==> src/rtl/cpu_pkg.sv <==
// Shared CPU pipeline definitions: memory-stage FSM states, NZCV bit
// positions, default datapath sizes and a small memory-op helper.
package cpu_pkg;

    typedef enum logic {
        IDLE   = 1'b0,
        ACCESS = 1'b1
    } mem_state_t;

    // NZCV bit positions inside a 4-bit flag vector
    localparam int N = 3;
    localparam int Z = 2;
    localparam int C = 1;
    localparam int V = 0;

    localparam int DEF_WIDTH   = 8;
    localparam int DEF_REGADDR = 4;

    // A valid instruction that touches data memory (load or store)
    function automatic logic is_mem_op(input logic valid, input logic load, input logic store);
        return valid & (load | store);
    endfunction

endpackage

==> src/rtl/memory_stage_if.sv <==
// Data-memory request/acknowledge bus between the memory stage (master)
// and the data memory (slave).
interface memory_stage_if
    import cpu_pkg::*;
#(
    parameter int WIDTH = DEF_WIDTH
);
    logic             mem_req;
    logic             mem_we;
    logic [WIDTH-1:0] mem_addr;
    logic [WIDTH-1:0] mem_wdata;
    logic [WIDTH-1:0] mem_rdata;
    logic             mem_ack;

    modport master (
        output mem_req,
        output mem_we,
        output mem_addr,
        output mem_wdata,
        input  mem_rdata,
        input  mem_ack
    );

    modport slave (
        input  mem_req,
        input  mem_we,
        input  mem_addr,
        input  mem_wdata,
        output mem_rdata,
        output mem_ack
    );
endinterface

==> src/rtl/ex_mem_reg.sv <==
// Generic enable-gated pipeline register with asynchronous clear.
// Holds all M-side state and is reused for the M/W boundary.
module ex_mem_reg #(
    parameter int W = 8
) (
    input  logic         clk,
    input  logic         reset,
    input  logic         en,
    input  logic [W-1:0] d,
    output logic [W-1:0] q
);

    // Load on enable, clear immediately on reset
    always_ff @(posedge clk or posedge reset) begin
        if (reset) begin
            q <= '0;
        end else if (en) begin
            q <= d;
        end
    end

endmodule

==> src/rtl/memory_stage.sv <==
// Memory pipeline stage: registers execute results, runs the data-memory
// req/ack access, stalls upstream while an access is outstanding and
// presents the completed instruction to writeback.
// Optional build macro MEM_TIMEOUT_EN adds an access watchdog that aborts
// after TIMEOUT request cycles without ack and reports it on MemErrM.
module memory_stage
    import cpu_pkg::*;
#(
    parameter int WIDTH   = DEF_WIDTH,
    parameter int REGADDR = DEF_REGADDR,
    parameter int TIMEOUT = 16
) (
    input  logic               clk,
    input  logic               reset,
    input  logic               ValidE,
    input  logic [WIDTH-1:0]   ALUResultE,
    input  logic [WIDTH-1:0]   WriteDataE,
    input  logic [3:0]         ALUFlags,
    input  logic               FlagWriteE,
    input  logic               MemWriteE,
    input  logic               MemtoRegE,
    input  logic               RegWriteE,
    input  logic [REGADDR-1:0] WA3E,
    output logic               StallM,
    output logic               ValidM,
    output logic [WIDTH-1:0]   ALUResultM,
    output logic [WIDTH-1:0]   ReadDataM,
    output logic               MemtoRegM,
    output logic               RegWriteM,
    output logic [REGADDR-1:0] WA3M,
    output logic [3:0]         FlagsM,
`ifdef MEM_TIMEOUT_EN
    output logic               MemErrM,
`endif
    memory_stage_if.master     mem
);

    localparam int MW = 2 * WIDTH + REGADDR + 4;

    mem_state_t       state, state_next;
    logic [MW-1:0]    mreg_p0, mreg_p1;
    logic [WIDTH-1:0] wdata_p1;
    logic             memwrite_p1;
    logic             rw_p1;
    logic             vm_p1;
    logic             cap_mem;
    logic             done;
    logic             rd_en;
    logic [WIDTH-1:0] rd_d;

    // E -> M boundary: RegWrite is qualified by validity before storage
    assign mreg_p0 = {ALUResultE, WriteDataE, WA3E, MemtoRegE, MemWriteE,
                      RegWriteE & ValidE, ValidE};

    ex_mem_reg #(.W(MW)) u_mreg (
        .clk   (clk),
        .reset (reset),
        .en    (!StallM),
        .d     (mreg_p0),
        .q     (mreg_p1)
    );

    assign {ALUResultM, wdata_p1, WA3M, MemtoRegM, memwrite_p1, rw_p1, vm_p1} = mreg_p1;

    // Architectural flags only move when a valid flag-setting op is accepted
    ex_mem_reg #(.W(4)) u_flags (
        .clk   (clk),
        .reset (reset),
        .en    (ValidE & FlagWriteE & !StallM),
        .d     (ALUFlags),
        .q     (FlagsM)
    );

    // Load data lands here on the completing edge; W samples it next cycle
    ex_mem_reg #(.W(WIDTH)) u_rdata (
        .clk   (clk),
        .reset (reset),
        .en    (rd_en),
        .d     (rd_d),
        .q     (ReadDataM)
    );

    assign cap_mem       = is_mem_op(ValidE, MemtoRegE, MemWriteE);
    assign mem.mem_addr  = ALUResultM;
    assign mem.mem_wdata = wdata_p1;

`ifdef MEM_TIMEOUT_EN
    localparam int CNT_W = $clog2(TIMEOUT) + 1;

    logic [CNT_W-1:0] wait_cnt;
    logic             abort;

    assign abort     = (state == ACCESS) & !mem.mem_ack & (wait_cnt == CNT_W'(TIMEOUT - 1));
    assign done      = mem.mem_ack | abort;
    assign rd_en     = (state == ACCESS) & ((mem.mem_ack & MemtoRegM) | abort);
    assign rd_d      = abort ? '0 : mem.mem_rdata;
    assign RegWriteM = rw_p1 & !abort;
    assign MemErrM   = abort;

    // Wait counter restarts for every newly launched access
    always_ff @(posedge clk or posedge reset) begin
        if (reset) begin
            wait_cnt <= '0;
        end else if (!StallM && state_next == ACCESS) begin
            wait_cnt <= '0;
        end else if (state == ACCESS) begin
            wait_cnt <= wait_cnt + CNT_W'(1);
        end
    end
`else
    // TIMEOUT only shapes the watchdog, which this build leaves out
    localparam int unused_timeout = TIMEOUT;

    assign done      = mem.mem_ack;
    assign rd_en     = (state == ACCESS) & mem.mem_ack & MemtoRegM;
    assign rd_d      = mem.mem_rdata;
    assign RegWriteM = rw_p1;
`endif

    // Access FSM state register; reset drops any access in flight
    always_ff @(posedge clk or posedge reset) begin
        if (reset) begin
            state <= IDLE;
        end else begin
            state <= state_next;
        end
    end

    // Next state, request and stall/valid generation; ack is only honoured in ACCESS
    always_comb begin
        state_next  = state;
        StallM      = 1'b0;
        ValidM      = vm_p1;
        mem.mem_req = 1'b0;
        mem.mem_we  = 1'b0;
        case (state)
            IDLE: begin
                if (cap_mem) begin
                    state_next = ACCESS;
                end
            end
            ACCESS: begin
                mem.mem_req = 1'b1;
                mem.mem_we  = memwrite_p1;
                StallM      = !done;
                ValidM      = done;
                if (done) begin
                    state_next = cap_mem ? ACCESS : IDLE;
                end
            end
            default: begin
                state_next = IDLE;
            end
        endcase
    end

endmodule

==> src/flat_wrapper.sv <==
// flat-port wrapper written by rule: the top's interface ports become plain ports
module memory_stage_flat import cpu_pkg::*;
#(
    parameter int WIDTH   = DEF_WIDTH,
    parameter int REGADDR = DEF_REGADDR,
    parameter int TIMEOUT = 16
)
  (clk, reset, ValidE, ALUResultE, WriteDataE, ALUFlags, FlagWriteE, MemWriteE, MemtoRegE, RegWriteE, WA3E, StallM, ValidM, ALUResultM, ReadDataM, MemtoRegM, RegWriteM, WA3M, FlagsM, mem_mem_req, mem_mem_we, mem_mem_addr, mem_mem_wdata, mem_mem_rdata, mem_mem_ack);
  memory_stage_if #(.WIDTH(WIDTH)) mem_i ();
  input  logic clk;
  input  logic reset;
  input  logic ValidE;
  input  logic [WIDTH-1:0] ALUResultE;
  input  logic [WIDTH-1:0] WriteDataE;
  input  logic [3:0] ALUFlags;
  input  logic FlagWriteE;
  input  logic MemWriteE;
  input  logic MemtoRegE;
  input  logic RegWriteE;
  input  logic [REGADDR-1:0] WA3E;
  output logic StallM;
  output logic ValidM;
  output logic [WIDTH-1:0] ALUResultM;
  output logic [WIDTH-1:0] ReadDataM;
  output logic MemtoRegM;
  output logic RegWriteM;
  output logic [REGADDR-1:0] WA3M;
  output logic [3:0] FlagsM;
  output wire logic [$bits(mem_i.mem_req)-1:0] mem_mem_req;
  output wire logic [$bits(mem_i.mem_we)-1:0] mem_mem_we;
  output wire logic [$bits(mem_i.mem_addr)-1:0] mem_mem_addr;
  output wire logic [$bits(mem_i.mem_wdata)-1:0] mem_mem_wdata;
  input wire logic [$bits(mem_i.mem_rdata)-1:0] mem_mem_rdata;
  input wire logic [$bits(mem_i.mem_ack)-1:0] mem_mem_ack;
  assign mem_mem_req = mem_i.mem_req;
  assign mem_mem_we = mem_i.mem_we;
  assign mem_mem_addr = mem_i.mem_addr;
  assign mem_mem_wdata = mem_i.mem_wdata;
  assign mem_i.mem_rdata = mem_mem_rdata;
  assign mem_i.mem_ack = mem_mem_ack;
  memory_stage #(.WIDTH(WIDTH), .REGADDR(REGADDR), .TIMEOUT(TIMEOUT)) u_core (.clk(clk), .reset(reset), .ValidE(ValidE), .ALUResultE(ALUResultE), .WriteDataE(WriteDataE), .ALUFlags(ALUFlags), .FlagWriteE(FlagWriteE), .MemWriteE(MemWriteE), .MemtoRegE(MemtoRegE), .RegWriteE(RegWriteE), .WA3E(WA3E), .StallM(StallM), .ValidM(ValidM), .ALUResultM(ALUResultM), .ReadDataM(ReadDataM), .MemtoRegM(MemtoRegM), .RegWriteM(RegWriteM), .WA3M(WA3M), .FlagsM(FlagsM), .mem(mem_i));
endmodule
==> config.mk <==
export PLATFORM = asap7
export DESIGN_NAME = memory_stage_flat
export DESIGN_NICKNAME = d
export VERILOG_FILES = /design/src/rtl/cpu_pkg.sv /design/src/rtl/memory_stage_if.sv /design/src/rtl/ex_mem_reg.sv /design/src/rtl/memory_stage.sv /design/src/flat_wrapper.sv
export SDC_FILE = /design/constraint.sdc
export NUM_CORES = 1
export LEC_CHECK = 0
export ABC_AREA = 1
export BUFFER_PORTS_ARGS = -buffer_cell BUFx2_ASAP7_75t_R
export CAP_MARGIN = 20
export CORE_AREA = 1 1 8.7 8.9
export CORNER = TC
export CTS_CLUSTER_DIAMETER = 25
export DETAILED_ROUTE_END_ITERATION = 8
export DIE_AREA = 0 0 9.7 9.9
export PLACE_DENSITY = 0.79
export SLEW_MARGIN = 20
export SYNTH_ARGS = -nofsm -noshare
export SYNTH_HDL_FRONTEND = slang
export SYNTH_SLANG_ARGS = --single-unit
==> constraint.sdc <==
# times in ps, capacitances in fF
create_clock -name clk -period 210 [get_ports clk]
set_clock_uncertainty 10 [all_clocks]
set_input_delay 10.5 -clock clk [delete_from_list [all_inputs] [get_ports clk]]
set_output_delay 10.5 -clock clk [all_outputs]
set_load 3 [all_outputs]
==> results.sh, run 1 <==
export IMPL_switching_power_uw=220
export IMPL_path_clk_slew_ps=34
export IMPL_final_cells=488
export IMPL_ff2ff_setup_slack_ps=-11
export IMPL_crit_path_end_kind="output pin"
export IMPL_htreeDepth=2
export IMPL_hold_viol_final=9
export IMPL_tightest_slew_ps=119
export IMPL_area_delta_synth_final_pct=67.5
export IMPL_setup_tns_ps=-195
export IMPL_max_freq_mhz=4470
export IMPL_ys_types=18
export IMPL_gp_congestion=0.501
export IMPL_max_cap_violations=0
export IMPL_clockPowerShare=0.229
export IMPL_seq_area_frac_synth=0.488
export IMPL_ff2ff_path_depth=6
export IMPL_fin_ws_ps=-13.5
export IMPL_cp_startpoint="u_core.state"
export IMPL_rows=28
export IMPL_min_period_ps=224
export IMPL_r2r_end="u_core.u_mreg.q[19]"
export IMPL_routedWlPerCell_um=1.48
export IMPL_top_layer="M5"
export IMPL_power_per_cell_area_nw_per_um2=13000
export IMPL_fill_cells=235
export IMPL_p_leak_uw=0.0360
export IMPL_pwr_share_seq=0.362
export IMPL_ys_warn_count=1
export IMPL_period_share=1.06
export IMPL_worstSetupPathType="flop to output pin"
export IMPL_die_area_sq_um=96.0
export IMPL_cts_root_buf="BUFx2"
export IMPL_antenna_cells=0
export IMPL_run_status="finished with violations"
export IMPL_r2r_start="u_core.state"
export IMPL_cts_sinks=37
export IMPL_drt_total_wl_um=722
export IMPL_synth_area_sq_um=28.7
export IMPL_groute_usage_overall=0.0861
export IMPL_drc=0
export IMPL_dp_cells=357
export IMPL_grt_pass1_wl_mm=1.08
export IMPL_route_m4_wl_um=69
export IMPL_firstDrtPassIters=2
export IMPL_port_buffers=85
export IMPL_insertion_delay_ps=52
export IMPL_core_region_area_sq_um=58.0
export IMPL_multiInputGateArea_sq_um=10.3
export IMPL_synth_avg_cell_area_sq_um=0.139
export IMPL_cts_made_buffers=5
export IMPL_grt_pass1_vias=2482
export IMPL_layout_drive_gt1_share=0.616
export IMPL_synth_cells=206
export IMPL_die_w_um=9.70
export IMPL_start_kind="flop"
export IMPL_internal_power_uw=405
export IMPL_violations="negative hold slack, negative setup slack"
export IMPL_post_dp_hpwl_um=398
export IMPL_hold_class="primary input to async pin"
export IMPL_finalMaxSlewViolations=0
export IMPL_required_ps=190
export IMPL_hold_ws_ps=-2.37
export IMPL_crit_path_end="ValidM"
export IMPL_arrival_ps=203
export IMPL_io_pins=86
export IMPL_globalRoute_totalOverflow=0
export IMPL_p_comb_frac=0.409
export IMPL_start_util=0.495
export IMPL_cts_tree="built"
export IMPL_m2_length_um=229
export IMPL_drtAntennaViolNets=0
export IMPL_dr_wl_m3_um=378
export IMPL_rsz0062_at_grt="yes"
export IMPL_swShare=0.352
export IMPL_crit_fanout=3
export IMPL_drt_initial_drc_count=8
export IMPL_die_h_um=9.90
export IMPL_utilization=0.830
export IMPL_setup_viol=27
export IMPL_via_count=2592
export IMPL_peakVddDrop_v=0.00348
export IMPL_seq_area_sq_um=14.0
export IMPL_clk_path_buf_depth=2
export IMPL_slew_headroom=0.628
export IMPL_layout_nets=471
export IMPL_ys_seq_elements=37
export IMPL_grt_max_degree=38
export IMPL_preCtsSetupSlack_ps=10.7
export IMPL_vias_per_cell=5.31
-- cell usage after synthesis --
cell type,count,area [sq um]
NAND3x1,8,1.28
NAND2x1,35,3.06
NOR2x2,1,0.146
BUFx3,1,0.0875
AOI21x1,1,0.117
NOR2x1,2,0.175
BUFx6f,1,0.146
OAI21x1,20,2.33
BUFx2,30,2.19
DFFASRHQNx1,37,14.0
TIEHIx1,1,0.0437
BUFx4f,1,0.117
NAND2x2,1,0.146
INVx2,1,0.0583
OA21x2,21,2.14
INVx3,1,0.0729
BUFx12f,3,0.787
INVx1,41,1.79
-- timing repair --
item                                    CTS  global route
gates cloned                              0             3
hold buffers                            101            10
setup buffers                             5             4
pin swaps                                 1             1
endpoints found under the setup margin    5            24
hold endpoints to repair                 74            10
resized for setup                        16            27
-- per-layer routing --
metal,track usage,vias up
M7,0,-
M3,0.188,191
M5,0.0409,0
M1,-,1000
M2,0.161,1354
M4,0.0306,47
M6,0,0
-- metrics by stage --
stage / instance area (sq um) / power (uW)
floorplan: 30.3 / 375
global placement: 35.9 / 417
global route: 48.1 / 644
detailed placement: 35.9 / 419
CTS: 45.3 / 602
finish: 48.1 / 625
-- power by group through the flow --
stage               combinational, uW  sequential (uW)  clock, uW
floorplan                         149              227          0
global placement                  189              228          0
detailed placement                191              228          0
CTS                               234              223        145
global route                      266              228        150
finish                            255              227        143
-- critical path, cell delays in order (launching register included) --
cell         delay [ps]
DFFASRHQNx1          73
NOR2x2               21
BUFx6f               22
AOI21x1              12
BUFx3                23
-- registers in the layout, indices dropped and copies added (netlist names) --
signal and flops:
u_core.u_mreg.q 24, u_core.state 1, u_core.u_rdata.q 8, u_core.u_flags.q 4
-- area by class of cell --
class / instances / area share
tap: 56 / 0.0339
inverter: 43 / 0.0412
sequential: 37 / 0.292
tie: 37 / 0.0336
timing repair buffer: 218 / 0.367
clock buffer: 8 / 0.0191
multi-input combinational: 89 / 0.214
-- kinds of logic after synthesis --
kind of cell | after synthesis | synth area share
buffers and inverters | 79 | 0.183
DFF | 37 | 0.488
and+or+nand+nor | 47 | 0.168
AOI/OAI and AO/OA | 42 | 0.160
other | 1 | 0.00152
-- worst min path at each step --
| stage | to | cells after the start |
|---|---|---|
| CTS | u_core.u_mreg.q[12] | 4 |
| finish | u_core.u_mreg.q[14] | 4 |
| global route | u_core.u_mreg.q[11] | 4 |
| detailed placement | u_core.u_flags.q[3] | 3 |
| global placement | u_core.u_flags.q[2] | 3 |
| floorplan | u_core.state | 2 |
-- cells in the final DEF (no fill, tap or decap), drive strengths merged --
cell,instances
INV,43
NAND2,36
NOR2,3
OAI21,20
OA21,21
NAND3,8
BUF,226
DFFASRHQN,37
AOI21,1
TIEHI,37
No activity file was read; power rests on OpenSTA's default activity.
==> run 2, diff against run 1 <==
--- a/config.mk
+++ b/config.mk
@@ -13,7 +13,7 @@
 export CTS_CLUSTER_DIAMETER = 25
 export DETAILED_ROUTE_END_ITERATION = 8
 export DIE_AREA = 0 0 9.7 9.9
-export PLACE_DENSITY = 0.79
+export PLACE_DENSITY = 0.9
 export SLEW_MARGIN = 20
 export SYNTH_ARGS = -nofsm -noshare
 export SYNTH_HDL_FRONTEND = slang
==> run 2 against run 1 <==
The flow finishes with violations (negative setup slack). Critical path depth rose by 2. Global-route usage rose by 0.49 points. Setup slack got worse by 3.0 ps. Design area fell by 6.1%. Combinational power fell by 7%. First-iteration DRC count rose to 7.1 times the previous value. Critical path type is now flop to flop.
==> results.sh, run 2 (same netlist as run 1, synthesis figures left out) <==
export IMPL_p_total_uw=568
export IMPL_insertion_delay_ps=50
export IMPL_core_region_area_sq_um=58.0
export IMPL_firstDrtPassIters=4
export IMPL_final_common_cell="BUFx2"
export IMPL_area_delta_synth_final_pct=57.3
export IMPL_die_w_um=9.70
export IMPL_htreeDepth=2
export IMPL_cts_made_buffers=5
export IMPL_final_cell_mix="192 x BUFx2, 41 x INVx1, 37 x DFFASRHQNx1, 37 x TIEHIx1, 34 x NAND2x1"
export IMPL_p_leak_uw=0.0318
export IMPL_r2r_start="u_core.state"
export IMPL_rows=28
export IMPL_routedWlPerCell_um=1.50
export IMPL_seq_area_sq_um=14.0
export IMPL_hp_start="mem_mem_rdata[6]"
export IMPL_crit_path_end_kind="flop"
export IMPL_vias_per_cell=5.31
export IMPL_hold_viol_final=0
export IMPL_hold_ws_ps=3.75
export IMPL_crit_fanout=10
export IMPL_rsz0062_at_grt="yes"
export IMPL_dr_wl_m3_um=386
export IMPL_fin_ws_ps=-16.5
export IMPL_required_ps=234
export IMPL_path_clk_slew_ps=31
export IMPL_ff2ff_path_depth=6
export IMPL_utilization=0.779
export IMPL_critPathBufInv=3
export IMPL_cp_cell_sequence="NOR2x2 -> BUFx3 -> BUFx6f -> BUFx12f -> NAND2x1 -> OA21x2"
export IMPL_reg_largest_list="u_core.u_mreg.q (24), u_core.u_rdata.q (8), u_core.u_flags.q (4)"
export IMPL_cts_root_buf="BUFx2"
export IMPL_whs_path_depth=5
export IMPL_finalMaxSlewViolations=0
export IMPL_min_period_ps=227
export IMPL_m2_length_um=219
export IMPL_largest_register="u_core.u_mreg.q"
export IMPL_drc=0
export IMPL_arrival_ps=251
export IMPL_r2r_end="u_core.u_mreg.q[11]"
export IMPL_cts_sinks=37
export IMPL_via_count=2511
export IMPL_io_pins=86
export IMPL_cts_tree="built"
export IMPL_die_area_sq_um=96.0
export IMPL_antenna_cells=0
export IMPL_port_buffers=85
export IMPL_min_to="u_core.u_rdata.q[6]"
export IMPL_hold_class="primary input to flop"
export IMPL_power_per_cell_area_nw_per_um2=12600
export IMPL_worstSetupPathType="flop to flop"
export IMPL_drt_total_wl_um=711
export IMPL_multiInputGateArea_sq_um=9.46
export IMPL_max_freq_mhz=4410
export IMPL_period_share=1.08
export IMPL_globalRoute_totalOverflow=0
export IMPL_layout_drive_gt1_share=0.568
export IMPL_start_util=0.495
export IMPL_gp_congestion=0.508
export IMPL_layout_nets=457
export IMPL_grt_pass1_vias=2490
export IMPL_groute_usage_overall=0.0910
export IMPL_clk_path_buf_depth=2
export IMPL_violations="negative setup slack"
export IMPL_grt_pass1_wl_mm=1.12
export IMPL_peakVddDrop_v=0.00319
export IMPL_setup_viol=34
export IMPL_die_h_um=9.90
export IMPL_max_stage_delay_ps=72
export IMPL_ff2ff_setup_slack_ps=-17
export IMPL_max_cap_violations=0
export IMPL_slew_headroom=0.721
export IMPL_run_status="finished with violations"
export IMPL_crit_family="flip-flops"
export IMPL_largest_register_ff_count=24
export IMPL_drt_initial_drc_count=57
export IMPL_drtAntennaViolNets=0
export IMPL_fill_cells=252
export IMPL_grt_max_degree=28
export IMPL_worst_path_max_delay_cell="DFFASRHQNx1"
export IMPL_post_dp_hpwl_um=425
export IMPL_route_m4_wl_um=66
export IMPL_tightest_slew_ps=89.2
export IMPL_start_kind="flop"
run 2: changes by cell type in the layout (fill, tap and decap cells not counted), sizes merged:
cell  previous run  this run
BUF            226       211
run 2: cell type report:
| class | instances | share of cell area |
|---|---|---|
| Timing Repair Buffer | 204 | 0.351 |
| Sequential cell | 37 | 0.310 |
| Multi-Input combinational cell | 89 | 0.209 |
| Inverter | 43 | 0.0436 |
| Tap cell | 56 | 0.0361 |
| Tie cell | 37 | 0.0358 |
| Clock buffer | 7 | 0.0136 |
run 2: worst max-delay path by stage:
stage / startpoint / endpoint / slack [ps] / cells past startpoint
after floorplan: u_core.state / u_core.u_rdata.q[0] / 11 / 4
after global routing: u_core.state / ValidM / -23 / 4
after detailed placement: u_core.state / u_core.u_rdata.q[1] / -4 / 5
final: u_core.state / u_core.u_mreg.q[11] / -17 / 6
after global placement: u_core.state / u_core.u_rdata.q[7] / 4 / 5
after CTS: u_core.state / ValidM / -14 / 4
run 2: repair_timing:
item | CTS | global route
cloned | 2 | 0
pin swaps | 1 | 0
setup endpoints to repair | 13 | 39
setup buffers | 6 | 0
gates resized for setup | 15 | 4
hold endpoints to repair | 47 | 6
hold buffers | 98 | 6
run 2: per-stage QoR:
stage	worst slack [ps]	std cells	setup TNS [ps]	instance area [sq um]
2_1_floorplan	11.0	242	0	30.3
3_3_place_gp	3.82	354	0	35.6
3_5_place_dp	-4.46	354	-16.2	35.6
4_1_cts	-13.7	467	-191	44.6
5_1_grt	-23.4	473	-516	45.2
6_report	-16.5	473	-288	45.2
run 2: worst register-to-register path, stage delays in order, from the launching register on:
cell and delay (ps):
DFFASRHQNx1 72, NOR2x2 20, BUFx3 26, BUFx6f 22, BUFx12f 21, NAND2x1 14, OA21x2 23
run 2: per-layer routing:
| metal | track usage | part of all wire |
|---|---|---|
| M6 | 0 | 0 |
| M7 | 0 | 0 |
| M4 | 0.0294 | 0.093 |
| M2 | 0.165 | 0.31 |
| M3 | 0.209 | 0.54 |
| M5 | 0.0383 | 0.055 |
run 2: power by group:
part	leakage, uW	internal [uW]	switching [uW]
clock	0.000648	44.9	62.2
sequential	0.00660	208	15.7
combinational	0.0246	108	129
total	0.0318	361	207
==> run 3, diff against run 2 <==
--- a/config.mk
+++ b/config.mk
@@ -8,13 +8,15 @@
 export ABC_AREA = 1
 export BUFFER_PORTS_ARGS = -buffer_cell BUFx2_ASAP7_75t_R
 export CAP_MARGIN = 20
-export CORE_AREA = 1 1 8.7 8.9
+export CORE_AREA = 1 1 8.5 8.7
 export CORNER = TC
 export CTS_CLUSTER_DIAMETER = 25
 export DETAILED_ROUTE_END_ITERATION = 8
-export DIE_AREA = 0 0 9.7 9.9
+export DIE_AREA = 0 0 9.5 9.7
 export PLACE_DENSITY = 0.9
 export SLEW_MARGIN = 20
 export SYNTH_ARGS = -nofsm -noshare
 export SYNTH_HDL_FRONTEND = slang
+export SYNTH_HIERARCHICAL = 1
+export SYNTH_MINIMUM_KEEP_SIZE = 0
 export SYNTH_SLANG_ARGS = --single-unit
==> constraint.sdc (replaced) <==
# times in ps, capacitances in fF
create_clock -name clk -period 260 [get_ports clk]
set_clock_uncertainty 10 [all_clocks]
set_input_delay 13 -clock clk [delete_from_list [all_inputs] [get_ports clk]]
set_output_delay 13 -clock clk [all_outputs]
set_load 3 [all_outputs]
==> run 3 against run 2 <==
The run now ends clean. Design area shrank 3.2%. Non-clock buffer count is the same. Hold slack lost 2.7 ps. Critical path type unchanged. Largest cell class unchanged.
==> results.sh, run 3 <==
export IMPL_routedWlPerCell_um=1.33
export IMPL_antenna_cells=0
export IMPL_preCtsSetupSlack_ps=35.2
export IMPL_yosys_area_share_simple=0.162
export IMPL_synthAdderAreaFrac=0
export IMPL_rsz0062_at_grt="no"
export IMPL_cts_made_buffers=5
export IMPL_synth_top_area_frac=0.516
export IMPL_synth_area_leader_cell="DFFASRHQNx1"
export IMPL_tightest_slew_ps=206
export IMPL_path_clk_slew_ps=33
export IMPL_via_count=2340
export IMPL_seq_area_frac_synth=0.516
export IMPL_drc=0
export IMPL_synth_common_cells="40 x INVx1, 37 x DFFASRHQNx1, 37 x OAI21x1, 31 x NAND2x1, 8 x BUFx2"
export IMPL_ff2ff_path_depth=7
export IMPL_clockPowerShare=0.185
export IMPL_reg_largest_list="u_core/u_mreg/q (24), u_core/u_rdata/q (8), u_core/u_flags/q (4)"
export IMPL_drt_initial_drc_count=13
export IMPL_grt_pass1_wl_mm=1.04
export IMPL_arrival_ps=276
export IMPL_slew_headroom=0.356
export IMPL_cp_cell_sequence="NOR2x2 -> INVx5 -> BUFx6f -> NAND2x1 -> BUFx2 -> OAI21x1 -> BUFx2"
export IMPL_max_stage_delay_ps=72
export IMPL_min_period_ps=249
export IMPL_groute_usage_overall=0.0875
export IMPL_pwr_share_seq=0.421
export IMPL_crit_path_end_kind="flop"
export IMPL_max_freq_mhz=4020
export IMPL_start_util=0.482
export IMPL_seq_area_sq_um=14.0
export IMPL_max_cap_violations=0
export IMPL_synth_compound_area_frac=0.159
export IMPL_cts_sinks=37
export IMPL_ys_flop_type="DFFASRHQNx1"
export IMPL_die_w_um=9.50
export IMPL_post_cts_resized=0
export IMPL_setup_tns_ps=0
export IMPL_final_common_cell="BUFx2"
export IMPL_firstDrtPassIters=3
export IMPL_drt_total_wl_um=621
export IMPL_port_buffers=85
export IMPL_crit_fanout=20
export IMPL_utilization=0.777
export IMPL_globalRoute_totalOverflow=0
export IMPL_ys_types=15
export IMPL_die_area_sq_um=92.2
export IMPL_gp_congestion=0.539
export IMPL_peakVddDrop_v=0.00285
export IMPL_multiInputGateArea_sq_um=8.72
export IMPL_run_status="finished clean"
export IMPL_worstSetupPathType="flop to flop"
export IMPL_cp_common_cell="BUFx2"
export IMPL_internal_power_uw=279
export IMPL_synth_comb_area_leader="simple AND/OR/NAND/NOR gates"
export IMPL_synth_avg_cell_area_sq_um=0.150
export IMPL_vias_per_cell=5.02
export IMPL_core_region_area_sq_um=56.3
export IMPL_fin_ws_ps=11.4
export IMPL_post_dp_hpwl_um=400
export IMPL_cts_tree="built"
export IMPL_insertion_delay_ps=50
export IMPL_p_leak_uw=0.0302
export IMPL_largest_register_ff_count=24
export IMPL_drtAntennaViolNets=0
export IMPL_die_h_um=9.70
export IMPL_layout_drive_gt1_share=0.546
export IMPL_synth_cells=181
export IMPL_required_ps=287
export IMPL_fill_cells=260
export IMPL_swShare=0.370
export IMPL_rows=28
export IMPL_synth_area_top_cells="DFFASRHQNx1 52%, OAI21x1 16%, NAND2x1 10%"
export IMPL_synth_xor_area_frac=0
export IMPL_power_per_cell_area_nw_per_um2=10100
export IMPL_cts_root_buf="BUFx2"
export IMPL_ys_warn_count=36
export IMPL_whs_path_depth=5
export IMPL_worst_path_max_delay_cell="DFFASRHQNx1"
export IMPL_setup_viol=0
export IMPL_switching_power_uw=164
export IMPL_ys_seq_elements=37
export IMPL_finalMaxSlewViolations=0
export IMPL_layout_nets=449
export IMPL_p_comb_frac=0.393
export IMPL_htreeDepth=2
export IMPL_final_cell_mix="205 x BUFx2, 40 x INVx1, 37 x OAI21x1, 37 x DFFASRHQNx1, 37 x TIEHIx1"
export IMPL_area_delta_synth_final_pct=61.1
export IMPL_period_share=0.956
export IMPL_grt_pass1_vias=2455
export IMPL_async_flop_share=1.00
export IMPL_grt_max_degree=25
export IMPL_synth_area_sq_um=27.2
export IMPL_hold_viol_final=0
export IMPL_yosysMostFrequentCell="INVx1"
export IMPL_io_pins=86
export IMPL_clk_path_buf_depth=2
export IMPL_start_kind="flop"
export IMPL_hold_class="primary input to flop"
export IMPL_largest_register="u_core/u_mreg/q"
run 3: cell count changes in the layout (fill, tap and decap cells not counted), sizes merged:
cell	before	now
OA21	21	0
NOR2	3	4
BUF	211	212
AOI21	1	0
NAND3	8	0
AND3	0	1
OAI21	20	37
INV	43	42
AND2	0	2
NAND2	36	38
run 3: timing repair:
action / 4_1_cts / 5_1_grt
endpoints found under the setup margin: 0 / 1
hold buffers: 104 / 8
setup buffers: 0 / 1
endpoints found under the hold margin: 50 / 4
run 3: logic make-up after synthesis:
family,Yosys count
AO/OA/AOI/OAI,37
buffers and inverters,58
flip-flops,37
other,4
AND/OR/NAND/NOR,45
run 3: power groups by stage:
stage | combinational, uW | sequential, uW | clock (uW)
after CTS | 169 | 186 | 83.4
after floorplan | 99.9 | 188 | 0
after detailed placement | 141 | 190 | 0
final | 174 | 187 | 82.1
after global placement | 139 | 190 | 0
after global routing | 183 | 188 | 87.3
run 3: worst paths after layout:
kind | from | end | slack, ps
max | u_core/state | u_core/u_mreg/q[10] | 11
min | ALUResultE[5] | u_core/u_mreg/q[21] | 1
max reg2reg | u_core/state | u_core/u_mreg/q[10] | 11
min reg2reg | u_core/u_rdata/q[2] | u_core/u_rdata/q[2] | 45
max in group asynchronous | reset | u_core/u_mreg/q[7] | 164
min in group asynchronous | reset | u_core/u_flags/q[3] | 7
run 3: critical path, delay by kind of cell (launching register included):
family	cells	cell delay [ps]
buf+inv	4	102
flops	1	72
simple gates	2	37
compound gates	1	8
run 3: metal layers:
| layer | routed length, um | up-vias | track usage |
|---|---|---|---|
| M1 | - | 937 | - |
| M2 | 184 | 1218 | 0.157 |
| M3 | 335 | 143 | 0.191 |
| M4 | 67 | 42 | 0.0392 |
| M5 | 34 | 0 | 0.0377 |
| M6 | 0 | 0 | 0 |
| M7 | 0 | - | 0 |
run 3: final cells by class:
class | count | share of cell area
Clock buffer | 8 | 0.0133
Tie cell | 37 | 0.0370
Timing Repair Buffer | 204 | 0.349
Multi-Input combinational cell | 82 | 0.199
Inverter | 42 | 0.0437
Sequential cell | 37 | 0.321
Tap cell | 56 | 0.0373
run 3: through the flow:
stage / hold slack [ps] / area (sq um) / power (uW) / instances
after floorplan: -14.6 / 28.6 / 288 / 214
after global placement: 8.87 / 34.9 / 329 / 345
after detailed placement: 8.72 / 34.9 / 331 / 345
after CTS: -31.8 / 43.1 / 439 / 457
after global routing: -0.104 / 43.8 / 458 / 466
final: 1.02 / 43.8 / 443 / 466
